<file path="src/rtl/mult_pkg.sv">
`default_nettype none
// ============================================================================
//  Module      : mult_pkg
//  Description : Shared widths, state encoding and shift codes for the
//                sequencing/accumulation stage of the 8x8 sequential
//                multiplier.
//  Revision    : 1.0 - initial release
// ============================================================================
package mult_pkg;

    // Fixed datapath widths
    localparam int OP_W   = 8;
    localparam int NIB_W  = 4;
    localparam int PROD_W = 16;
    localparam int CNT_W  = 2;

    // Index of the final partial-product step
    localparam logic [CNT_W-1:0] LAST_STEP = 2'd3;

    // Controller state encoding (2'b11 is unreachable and folds to IDLE)
    typedef enum logic [1:0] {
        IDLE = 2'b00,
        CALC = 2'b01,
        DONE = 2'b10
    } state_t;

    // Partial-product shifter codes; 2'b11 is never driven
    localparam logic [1:0] SHIFT_0 = 2'b00;
    localparam logic [1:0] SHIFT_4 = 2'b01;
    localparam logic [1:0] SHIFT_8 = 2'b10;

    // Shift weight for a step: lo*lo -> 0, the two cross terms -> 4,
    // hi*hi -> 8.
    function automatic logic [1:0] step_shift(input logic [CNT_W-1:0] step);
        logic [1:0] code;
        case (step)
            2'd0:    code = SHIFT_0;
            2'd1:    code = SHIFT_4;
            2'd2:    code = SHIFT_4;
            2'd3:    code = SHIFT_8;
            default: code = SHIFT_0;
        endcase
        return code;
    endfunction

endpackage : mult_pkg
`default_nettype wire

</file>
<file path="src/rtl/accum16.sv">
`default_nettype none
// ============================================================================
//  Module      : accum16
//  Description : 16-bit accumulator register. Asynchronous reset,
//                synchronous clear (priority) and add-enable. The carry out
//                of the add is dropped.
//  Revision    : 1.0 - initial release
// ============================================================================
module accum16
    import mult_pkg::*;
(
    input  logic              clk,
    input  logic              reset_a,
    input  logic              i_clr,
    input  logic              i_add_en,
    input  logic [PROD_W-1:0] i_addend,
    output logic [PROD_W-1:0] o_acc
);

    logic [PROD_W-1:0] acc_q;
    logic [PROD_W-1:0] acc_d;

    // Next accumulator value: clear wins over add, otherwise hold
    always_comb begin
        acc_d = acc_q;
        if (i_clr) begin
            acc_d = '0;
        end else if (i_add_en) begin
            acc_d = acc_q + i_addend;
        end
    end

    // Accumulator storage with asynchronous reset
    always_ff @(posedge clk or posedge reset_a) begin
        if (reset_a) begin
            acc_q <= '0;
        end else begin
            acc_q <= acc_d;
        end
    end

    assign o_acc = acc_q;

endmodule : accum16
`default_nettype wire

</file>
<file path="src/rtl/mult_seq_ctrl.sv">
`default_nettype none
// ============================================================================
//  Module      : mult_seq_ctrl
//  Description : Sequencer for the 8x8 sequential multiplier. Latches the
//                operands on an accepted start, walks the four nibble-pair
//                products (one per cycle), drives the nibble selects and the
//                shifter code, accumulates the returned shifted partial
//                products and pulses done for one cycle with the result.
//  Revision    : 1.0 - initial release
// ============================================================================
module mult_seq_ctrl
    import mult_pkg::*;
(
    input  logic              clk,
    input  logic              reset_a,
    input  logic              start,
    input  logic [OP_W-1:0]   dataa,
    input  logic [OP_W-1:0]   datab,
    input  logic [PROD_W-1:0] shift_out,
    output logic [NIB_W-1:0]  a_nib,
    output logic [NIB_W-1:0]  b_nib,
    output logic [1:0]        shift_cntrl,
    output logic [PROD_W-1:0] product,
    output logic              busy,
    output logic              done
);

    // ------------------------------------------------------------------
    // State
    // ------------------------------------------------------------------
    state_t             state_q;
    state_t             state_d;
    logic [CNT_W-1:0]   cnt_q;
    logic [CNT_W-1:0]   cnt_d;
    logic [OP_W-1:0]    opa_q;
    logic [OP_W-1:0]    opa_d;
    logic [OP_W-1:0]    opb_q;
    logic [OP_W-1:0]    opb_d;

    logic               w_accept;
    logic               w_in_calc;

    // A start is only honoured in IDLE; anything else is dropped, not queued
    assign w_accept  = (state_q == IDLE) && start;
    assign w_in_calc = (state_q == CALC);

    // Next-state, step counter and operand capture
    always_comb begin
        state_d = state_q;
        cnt_d   = cnt_q;
        opa_d   = opa_q;
        opb_d   = opb_q;
        case (state_q)
            IDLE: begin
                if (start) begin
                    state_d = CALC;
                    cnt_d   = '0;
                    opa_d   = dataa;
                    opb_d   = datab;
                end
            end
            CALC: begin
                if (cnt_q == LAST_STEP) begin
                    state_d = DONE;
                    cnt_d   = '0;
                end else begin
                    cnt_d   = cnt_q + 2'd1;
                end
            end
            DONE: begin
                state_d = IDLE;
            end
            default: begin
                state_d = IDLE;
                cnt_d   = '0;
            end
        endcase
    end

    // Control registers with asynchronous reset
    always_ff @(posedge clk or posedge reset_a) begin
        if (reset_a) begin
            state_q <= IDLE;
            cnt_q   <= '0;
            opa_q   <= '0;
            opb_q   <= '0;
        end else begin
            state_q <= state_d;
            cnt_q   <= cnt_d;
            opa_q   <= opa_d;
            opb_q   <= opb_d;
        end
    end

    // Step decode: cnt[1] picks the dataa nibble, cnt[0] the datab nibble;
    // everything is parked at zero outside CALC.
    always_comb begin
        a_nib       = '0;
        b_nib       = '0;
        shift_cntrl = SHIFT_0;
        if (w_in_calc) begin
            a_nib       = cnt_q[1] ? opa_q[OP_W-1:NIB_W] : opa_q[NIB_W-1:0];
            b_nib       = cnt_q[0] ? opb_q[OP_W-1:NIB_W] : opb_q[NIB_W-1:0];
            shift_cntrl = step_shift(cnt_q);
        end
    end

    // ------------------------------------------------------------------
    // Accumulator: cleared on accept, adds the external shifted partial
    // product on every CALC cycle. shift_out is combinational from this
    // cycle's selects, so no pipeline stage sits on it.
    // ------------------------------------------------------------------
    accum16 u_accum (
        .clk      (clk),
        .reset_a  (reset_a),
        .i_clr    (w_accept),
        .i_add_en (w_in_calc),
        .i_addend (shift_out),
        .o_acc    (product)
    );

    assign busy = w_in_calc;
    assign done = (state_q == DONE);

endmodule : mult_seq_ctrl
`default_nettype wire

</file>
<file path="config.mk">
export PLATFORM = ihp-sg13g2
export DESIGN_NAME = mult_seq_ctrl
export DESIGN_NICKNAME = d
export VERILOG_FILES = /design/src/rtl/mult_pkg.sv /design/src/rtl/accum16.sv /design/src/rtl/mult_seq_ctrl.sv
export SDC_FILE = /design/constraint.sdc
export NUM_CORES = 1
export LEC_CHECK = 0
export BUFFER_PORTS_ARGS = -buffer_cell sg13g2_buf_2
export CAP_MARGIN = 10
export CORE_UTILIZATION = 55
export DETAILED_ROUTE_END_ITERATION = 7
export PLACE_DENSITY = 0.79
export SETUP_SLACK_MARGIN = 0.5
export SLEW_MARGIN = 10
export SYNTH_ARGS = -nofsm -noshare
export SYNTH_HDL_FRONTEND = slang
export SYNTH_SLANG_ARGS = --single-unit
</file>
<file path="constraint.sdc">
create_clock -name clk -period 1.9 [get_ports clk]
set_clock_uncertainty 0.1 [all_clocks]
set_input_delay 0.19 -clock clk [delete_from_list [all_inputs] [get_ports clk]]
set_output_delay 0.19 -clock clk [all_outputs]
set_load 0.03 [all_outputs]
</file>
==> impl_metrics.toml, run 1 <==
[synthesis]
yosysWarnings = 1
synth_area_per_cell_sq_um = 15.1
ys_seq_area_frac = 0.418
synth_nets = 315
mappedNetlistArea_sq_um = 4220
yosysTopAreaCell = "dfrbpq_1"
synth_seq_cells = 36
synth.top_cell.area_share = 0.418
synth_area_leaders = "dfrbpq_1 42%, mux2_1 8.2%, o21ai_1 7.3%"
synth_cell_types = 27
syn_inst = 280

[critical_path]
worst_setup_path_end_kind = "flop"
r2r_slack_ps = 140
r2r-end = "u_accum.o_acc[12]$_DFFE_PP0P_"
crit_fanout = 4
path_class = "reg2reg"
worstPathArrival_ps = 1770
reg2reg_from = "u_accum.o_acc[1]$_DFFE_PP0P_"
cp.required_ps = 1900
r2r_cells = 12
critPathLaunchType = "flop"

[worst_hold_path]
hp-class = "in2reg"
hold_depth = 2
hp-start = "dataa[4]"
hold_end = "opa_q[4]$_DFFE_PP0P_"

[global_routing]
antenna_found_initial = 0
grt_pass1_wl_um = 13900
grt_usage = 0.0812
grt_max_degree = 9
overflow = 0
grt_pass1_vias = 2264

[timing]
worst_pin_slew_ps = 363
drv_fanout = 0
slew_viol_final = 0
maxSlewHeadroom = 0.855
hold_violations = 0
max_freq_ghz = 0.567
period_minus_slack_ps = 1760
rsz0062_at_grt = "yes"
post-route-period-util = 0.929
setup_viol = 0

[drt]
ant_nets = 0
drt-metal2-wl_um = 4880
vias = 2367
drc_errors = 0
viasPerCell = 5.93
drt-initial-drc-count = 130
metal3_length_um = 3780
metal4RoutedLength_um = 490
drt_first_pass_iters = 4
wl_per_cell_um = 22.9
wl_um = 9150

[layout]
instances_no_fill = 399
n_fill_cell = 336
mostFrequentLayoutCell = "buf_2"
syn_to_final_growth_pct = 26.0
multiInputGateArea_sq_um = 2350
drive_gt1_frac = 0.263
diodes = 0
design_area_sq_um = 5320
nNetsFinal = 429
regArea_sq_um = 1770
layout_common_cells = "74 x buf_2, 44 x buf_1, 34 x o21ai_1"

[clock_tree]
cts_hold_buffers = 0
cts_sinks = 36
cts.path.max_buffers = 2
ctsHtreeMaxLevel = 3
path_clk_slew_ps = 50
clk_latency_ps = 230
cts-root-buf = "buf_4"
cts_tree = "done"
numCtsBuffers = 9

[die]
tap_cells = 0
dieHeight_um = 123
die_w_um = 123
ioPinCount = 63
start_util = 0.584
coreArea_sq_um = 7220
die_area_sq_um = 15000
row_count = 22

[power]
leakage_nw = 154
vdd_ir_drop_max_v = 0.00788
combinationalPowerShare = 0.477
power_density_nw_per_um2 = 772
p_sw_w = 0.00151
seqPwrFrac = 0.429
clkPwrFrac = 0.094
internal_power_w = 0.00260
sw_frac_of_total = 0.368

[placed_design]
numPlacedInstances = 350
gp_congestion = 0.510
dp_hpwl_um = 6470
dpl-instance-area_sq_um = 4840
port_buffers = 62

[status]
status = "finished clean"

[run]
maxCapViolCount = 0
-- power groups by stage --
stage,logic [W],registers [W],clock network [W]
global placement,0.00171,0.00177,0
global route,0.00215,0.00180,0.000425
finish,0.00196,0.00176,0.000387
floorplan,0.00117,0.00185,0
detailed placement,0.00174,0.00178,0
CTS,0.00184,0.00176,0.000393
-- logic make-up after synthesis --
group	count (synthesis)	share of synthesized area
xor gates and xnor gates	13	0.0447
AOI/OAI and AO/OA	70	0.165
DFF	36	0.418
buffers and inverters	21	0.0400
and+or+nand+nor	121	0.251
muxes	19	0.0817
-- worst max-delay path: stages (launching register included) --
cell and delay, ps:
dfrbpq_2 200, a22oi_1 90, o21ai_1 150, a21o_2 150
nand3_1 110, buf_2 110, a221oi_1 140, buf_2 140
buf_1 80, a221oi_1 70, nor2b_1 120, a21oi_1 60
nand3b_1 120
-- layout make-up --
cell class | count | share of cell area
multi-input combinational | 223 | 0.442
sequential | 36 | 0.334
inverter | 9 | 0.00921
clock buffer | 12 | 0.0287
clock inverter | 4 | 0.00409
timing repair buffer | 115 | 0.182
-- flip-flops by register name, summed over array words and instances (netlist names) --
name / cells
u_accum.o_acc: 16
opb_q: 8
cnt_q: 2
state_q: 2
opa_q: 8
-- worst max path at each step --
stage,from,endpoint,slack (ps)
global route,u_accum.o_acc[1]$_DFFE_PP0P_,u_accum.o_acc[2]$_DFFE_PP0P_,-9
floorplan,u_accum.o_acc[4]$_DFFE_PP0P_,u_accum.o_acc[14]$_DFFE_PP0P_,230
detailed placement,shift_out[4],u_accum.o_acc[13]$_DFFE_PP0P_,110
finish,u_accum.o_acc[1]$_DFFE_PP0P_,u_accum.o_acc[12]$_DFFE_PP0P_,140
global placement,shift_out[1],u_accum.o_acc[14]$_DFFE_PP0P_,170
CTS,u_accum.o_acc[1]$_DFFE_PP0P_,u_accum.o_acc[12]$_DFFE_PP0P_,250
-- through the flow --
| step | setup slack [ps] | hold WS, ps | power, W | util | TNS (ps) |
|---|---|---|---|---|---|
| 2_1_floorplan | 232 | 195 | 0.00302 | - | 0 |
| 3_3_place_gp | 166 | 196 | 0.00348 | 0.670 | 0 |
| 3_5_place_dp | 113 | 200 | 0.00352 | 0.670 | 0 |
| 4_1_cts | 247 | 43.1 | 0.00399 | 0.711 | 0 |
| 5_1_grt | -9.02 | 26.2 | 0.00438 | 0.736 | -9.02 |
| 6_report | 135 | 50.3 | 0.00411 | 0.736 | 0 |
-- routing by layer --
layer,share of wire,up-vias,GRT usage
Metal5,0,-,0
Metal4,0.054,0,0.00430
Metal1,-,1238,-
Metal2,0.53,1035,0.212
Metal3,0.41,94,0.121
-- timing repair --
item                       4_1_cts  5_1_grt
setup buffers                   14       19
gates resized for setup          5       12
pin swaps                       15       19
setup endpoints to repair        9       23
-- Yosys cell counts, drive strengths merged --
master / number
nor2b: 4
and3: 7
inv: 9
buf: 12
o21ai: 34
nor3: 12
or2: 4
xnor2: 8
nand2b: 14
a22oi: 6
dfrbpq: 36
a21oi: 20
and2: 8
nor2: 21
nand3b: 5
nand3: 7
a221oi: 6
a21o: 4
nand4: 2
nand2: 35
or3: 2
xor2: 5
mux2: 19
No activity file was read; power rests on OpenSTA's default activity.
==> run 2: changes to the inputs <==
--- a/config.mk
+++ b/config.mk
@@ -5,10 +5,10 @@
 export SDC_FILE = /design/constraint.sdc
 export NUM_CORES = 1
 export LEC_CHECK = 0
-export BUFFER_PORTS_ARGS = -buffer_cell sg13g2_buf_2
 export CAP_MARGIN = 10
-export CORE_UTILIZATION = 55
+export CORE_UTILIZATION = 63
 export DETAILED_ROUTE_END_ITERATION = 7
+export DONT_BUFFER_PORTS = 1
 export PLACE_DENSITY = 0.79
 export SETUP_SLACK_MARGIN = 0.5
 export SLEW_MARGIN = 10
==> run 2 against run 1 <==
Compared with the run above: sequential share of layout area increased by 2.1 points; core utilization increased by 4.0 points; first-iteration DRC count decreased by 3.8%; register-to-register slack improved by 80 ps; count of clock-buffer cells in the layout unchanged; power decreased by 3.6%; combinational power decreased by 11%; final area decreased by 6.0%; maximum frequency increased by 4.6%; setup slack improved by 77 ps; via count decreased by 5.2%; sequential cell count unchanged; critical endpoint is now u_accum.o_acc[10]$_DFFE_PP0P_; largest cell class unchanged.
==> impl_metrics.toml, run 2 (same netlist as run 1, synthesis figures left out) <==
[layout]
layout_common_cells = "34 x nand2_1, 34 x o21ai_1, 31 x buf_1"
postLayoutCoreUtil = 0.777
design_area_sq_um = 5000
syn_to_final_growth_pct = 18.5
nNetsFinal = 373
drive_gt1_frac = 0.149
largest_reg_flops = 16
diodes = 0

[critical_path]
worstPathArrival_ps = 1700
crit_slowest_cell = "dfrbpq_2"
cp_top_family = "simple AND/OR/NAND/NOR gates"
path_class = "reg2reg"
cp_common_cell = "buf_2"
critPathLaunchType = "flop"
path_buf_inv = 2
worst_setup_path_end_kind = "flop"
slowest_delay_ps = 260
crit_fanout = 6
cp.required_ps = 1910
path_cells = "and2_1, nor3_1, nor3_2, nand3_1, buf_2, a221oi_1, buf_2, a21oi_2, xnor2_1, o21ai_1, mux2_1"

[drt]
wl_per_cell_um = 26.6
drt_first_pass_iters = 4
ant_nets = 0
wl_um = 9120
viasPerCell = 6.54
drc_errors = 0
drt-initial-drc-count = 125
vias = 2243

[die]
dieHeight_um = 117
row_count = 21
die_w_um = 117
coreArea_sq_um = 6440
tap_cells = 0
ioPinCount = 63
die_area_sq_um = 13700
start_util = 0.655

[clock_tree]
path_clk_slew_ps = 50
cts.path.max_buffers = 2
cts-root-buf = "buf_4"
clk_latency_ps = 220
cts_tree = "done"
ctsHtreeMaxLevel = 3
cts_sinks = 36
numCtsBuffers = 9

[global_routing]
grt_pass1_vias = 2200
grt_pass1_wl_um = 14500
grt_max_degree = 10
overflow = 0
grt_usage = 0.0937
antenna_found_initial = 0

[power]
power_density_nw_per_um2 = 792
vdd_ir_drop_max_v = 0.00786
leakage_nw = 126

[timing]
fin_tns_setup_ps = 0
rsz0062_at_grt = "yes"
setup_viol = 0
worst_pin_slew_ps = 319
maxSlewHeadroom = 0.873
max_freq_ghz = 0.593
drv_fanout = 0
hold_violations = 0
period_minus_slack_ps = 1690
post-route-period-util = 0.888
slew_viol_final = 0

[worst_hold_path]
hp-class = "in2reg"

[status]
status = "finished clean"

[placed_design]
port_buffers = 0
dpl-instance-area_sq_um = 4330
dp_hpwl_um = 6160
gp_congestion = 0.493

[run]
maxCapViolCount = 0
run 2: power breakdown:
part	internal [W]	total, W	switching [W]
registers	0.00154	0.00182	0.000280
logic	0.000719	0.00174	0.00103
clock network	0.000198	0.000392	0.000194
run 2: per-stage QoR:
stage | hold WS [ps] | setup slack, ps | total power (W) | cells
finish | 14.7 | 212 | 0.00396 | 343
global route | 24.6 | 64.8 | 0.00421 | 343
CTS | 2.90 | 237 | 0.00384 | 339
detailed placement | 199 | 113 | 0.00334 | 295
global placement | 199 | 159 | 0.00329 | 295
floorplan | 195 | 232 | 0.00302 | 280
run 2: worst paths after layout:
kind / startpoint / to / slack, ps / depth (start not counted)
max reg2reg: u_accum.o_acc[6]$_DFFE_PP0P_ / u_accum.o_acc[10]$_DFFE_PP0P_ / 210 / 11
min: shift_out[11] / u_accum.o_acc[11]$_DFFE_PP0P_ / 10 / 2
max in group asynchronous: reset_a / opb_q[5]$_DFFE_PP0P_ / 1010 / 3
max: u_accum.o_acc[6]$_DFFE_PP0P_ / u_accum.o_acc[10]$_DFFE_PP0P_ / 210 / 11
min reg2reg: opb_q[6]$_DFFE_PP0P_ / opb_q[6]$_DFFE_PP0P_ / 220 / 1
min in group asynchronous: reset_a / opa_q[0]$_DFFE_PP0P_ / 190 / 1
run 2: area by class of cell:
cell class	count	area, sq um
Clock buffer	12	152
Clock inverter	4	21.8
Fill cell	262	1440
Inverter	9	49.0
Multi-Input combinational cell	223	2380
Sequential cell	36	1770
Timing Repair Buffer	59	619
run 2: what timing repair did:
action	CTS	global route
hold endpoints to repair	16	1
hold buffers	16	1
setup endpoints to repair	14	26
pin swaps	16	27
cloned	0	0
setup buffers	12	3
resized for setup	10	19
run 2: per-layer routing:
layer   up-vias  global-route usage  wire [um]
Metal1     1128                   -          -
Metal2     1059               0.253       5100
Metal3       56               0.135       3750
Metal4        0             0.00244        269
Metal5        -                   0          0
==> run 3: changes to the inputs <==
--- a/config.mk
+++ b/config.mk
@@ -6,6 +6,7 @@
 export NUM_CORES = 1
 export LEC_CHECK = 0
 export CAP_MARGIN = 10
+export CORE_MARGIN = 20
 export CORE_UTILIZATION = 63
 export DETAILED_ROUTE_END_ITERATION = 7
 export DONT_BUFFER_PORTS = 1
==> run 3 against run 2 <==
Compared with the run above: register-to-register slack got worse by 60 ps; final area grew 1.9%; critical path depth grew 1; first-iteration DRC count grew 18%; largest power group unchanged; via count increased by 3.0%; worst hold slack improved by 21 ps; routed wire length is 3.4% higher; critical endpoint is now u_accum.o_acc[9]$_DFFE_PP0P_; final cell count is 4.1% higher.
==> impl_metrics.toml, run 3 (same netlist as run 1, synthesis figures left out) <==
[die]
tap_cells = 0
row_count = 20
die_w_um = 122
ioPinCount = 63
start_util = 0.684
dieHeight_um = 122
coreArea_sq_um = 6170
die_area_sq_um = 14800

[placed_design]
dp_hpwl_um = 6330
gp_congestion = 0.522
dpl-instance-area_sq_um = 4350
numPlacedInstances = 298
post-place-ws_ps = 111
port_buffers = 0

[timing]
setup_viol = 0
max_freq_ghz = 0.571
period_minus_slack_ps = 1750
post-route-period-util = 0.922
drv_fanout = 0
fin_tns_setup_ps = 0
maxSlewHeadroom = 0.878
rsz0062_at_grt = "yes"
worst_pin_slew_ps = 307
hold_violations = 0
slew_viol_final = 0
timing.final.ws_setup_ps = 149

[clock_tree]
cts_tree = "done"
clk_latency_ps = 220
path_clk_slew_ps = 40
ctsHtreeMaxLevel = 3
cts-root-buf = "buf_4"
cts_sinks = 36
numCtsBuffers = 9
cts.path.max_buffers = 2

[global_routing]
overflow = 0
grt_usage = 0.0860
grt_pass1_wl_um = 13800
antenna_found_initial = 0
grt_pass1_vias = 2099
grt_max_degree = 10

[critical_path]
worst_setup_path_end_kind = "flop"
path_class = "reg2reg"
path_cells = "a22oi_1, o21ai_1, a21o_2, nand3_1, buf_1, a221oi_1, buf_2, buf_2, xor2_1, o21ai_1, a22oi_1, inv_1"
path_buf_inv = 4
cp.depth = 12
r2r-end = "u_accum.o_acc[9]$_DFFE_PP0P_"
r2r_slack_ps = 150
crit_slowest_cell = "dfrbpq_2"
r2r_cells = 12
critPathLaunchType = "flop"
slowest_delay_ps = 200
worstPathArrival_ps = 1760
cp.required_ps = 1910
crit_fanout = 4
cp_top_family = "compound AO/OA/AOI/OAI gates"
reg2reg_from = "u_accum.o_acc[1]$_DFFE_PP0P_"

[power]
sw_frac_of_total = 0.379
p_sw_w = 0.00152
internal_power_w = 0.00249
leakage_nw = 105
seqPwrFrac = 0.453
combinationalPowerShare = 0.451
finalPower_w = 0.00402
vdd_ir_drop_max_v = 0.00648
clkPwrFrac = 0.096
power_density_nw_per_um2 = 788

[layout]
mostFrequentLayoutCell = "buf_1"
layout_common_cells = "48 x buf_1, 35 x nand2_1, 34 x o21ai_1"
syn_to_final_growth_pct = 20.8
instances_no_fill = 357
n_fill_cell = 231
diodes = 0
design_area_sq_um = 5100
drive_gt1_frac = 0.134
nNetsFinal = 387
largest_reg_flops = 16

[worst_hold_path]
hp-class = "in2async"

[drt]
ant_nets = 0
wl_per_cell_um = 26.4
drt-initial-drc-count = 147
drc_errors = 0
viasPerCell = 6.47
vias = 2310
drt_first_pass_iters = 4
wl_um = 9430

[run]
maxCapViolCount = 0

[status]
status = "finished clean"
## run 3: cell count changes in the layout (fill, tap and decap cells not counted), sizes merged
| cell | previous run | this run |
|---|---|---|
| buf | 54 | 68 |
## run 3: stage by stage
step / utilization / hold WS [ps]
after floorplan: - / 195
after global placement: 0.705 / 193
after detailed placement: 0.705 / 201
after CTS: 0.808 / 19.2
after global routing: 0.826 / 18.8
final: 0.826 / 35.2
## run 3: final cells by class
cell class | count | area, sq um | area share
inverter | 9 | 49.0 | 0.00961
multi-input combinational | 223 | 2380 | 0.467
clock inverter | 4 | 21.8 | 0.00427
timing repair buffer | 73 | 715 | 0.140
clock buffer | 12 | 152 | 0.0299
sequential | 36 | 1780 | 0.349
## run 3: worst max path at each step
stage | from | endpoint | slack [ps]
finish | u_accum.o_acc[1]$_DFFE_PP0P_ | u_accum.o_acc[9]$_DFFE_PP0P_ | 150
global route | u_accum.o_acc[1]$_DFFE_PP0P_ | u_accum.o_acc[9]$_DFFE_PP0P_ | 10
CTS | u_accum.o_acc[1]$_DFFE_PP0P_ | u_accum.o_acc[14]$_DFFE_PP0P_ | 210
detailed placement | u_accum.o_acc[10]$_DFFE_PP0P_ | u_accum.o_acc[14]$_DFFE_PP0P_ | 110
global placement | u_accum.o_acc[10]$_DFFE_PP0P_ | u_accum.o_acc[14]$_DFFE_PP0P_ | 130
floorplan | u_accum.o_acc[4]$_DFFE_PP0P_ | u_accum.o_acc[14]$_DFFE_PP0P_ | 230
## run 3: power groups by stage
stage | Combinational (W) | Clock, W | Sequential, W
3_5_place_dp | 0.00152 | 0 | 0.00182
3_3_place_gp | 0.00149 | 0 | 0.00181
4_1_cts | 0.00168 | 0.000393 | 0.00181
6_report | 0.00181 | 0.000386 | 0.00182
2_1_floorplan | 0.00117 | 0 | 0.00185
5_1_grt | 0.00197 | 0.000426 | 0.00185
## run 3: layer usage
metal,wire (um),up-vias,GRT usage
Metal1,-,1151,-
Metal2,4950,1065,0.227
Metal3,4020,94,0.128
Metal4,468,0,0.00195
Metal5,0,-,0
## run 3: worst register-to-register path, stage delays in order (launching register included)
cell and delay, ps:
dfrbpq_2 200, a22oi_1 90, o21ai_1 140, a21o_2 150, nand3_1 130, buf_1 130
a221oi_1 150, buf_2 140, buf_2 80, xor2_1 120, o21ai_1 80, a22oi_1 90
inv_1 40
## run 3: timing repair
action                     in CTS  in global routing
setup buffers                  17                  9
resized for setup              13                 14
hold buffers                   17                  0
hold endpoints to repair       17                  0
pin swaps                      12                 26
setup endpoints to repair      26                 22
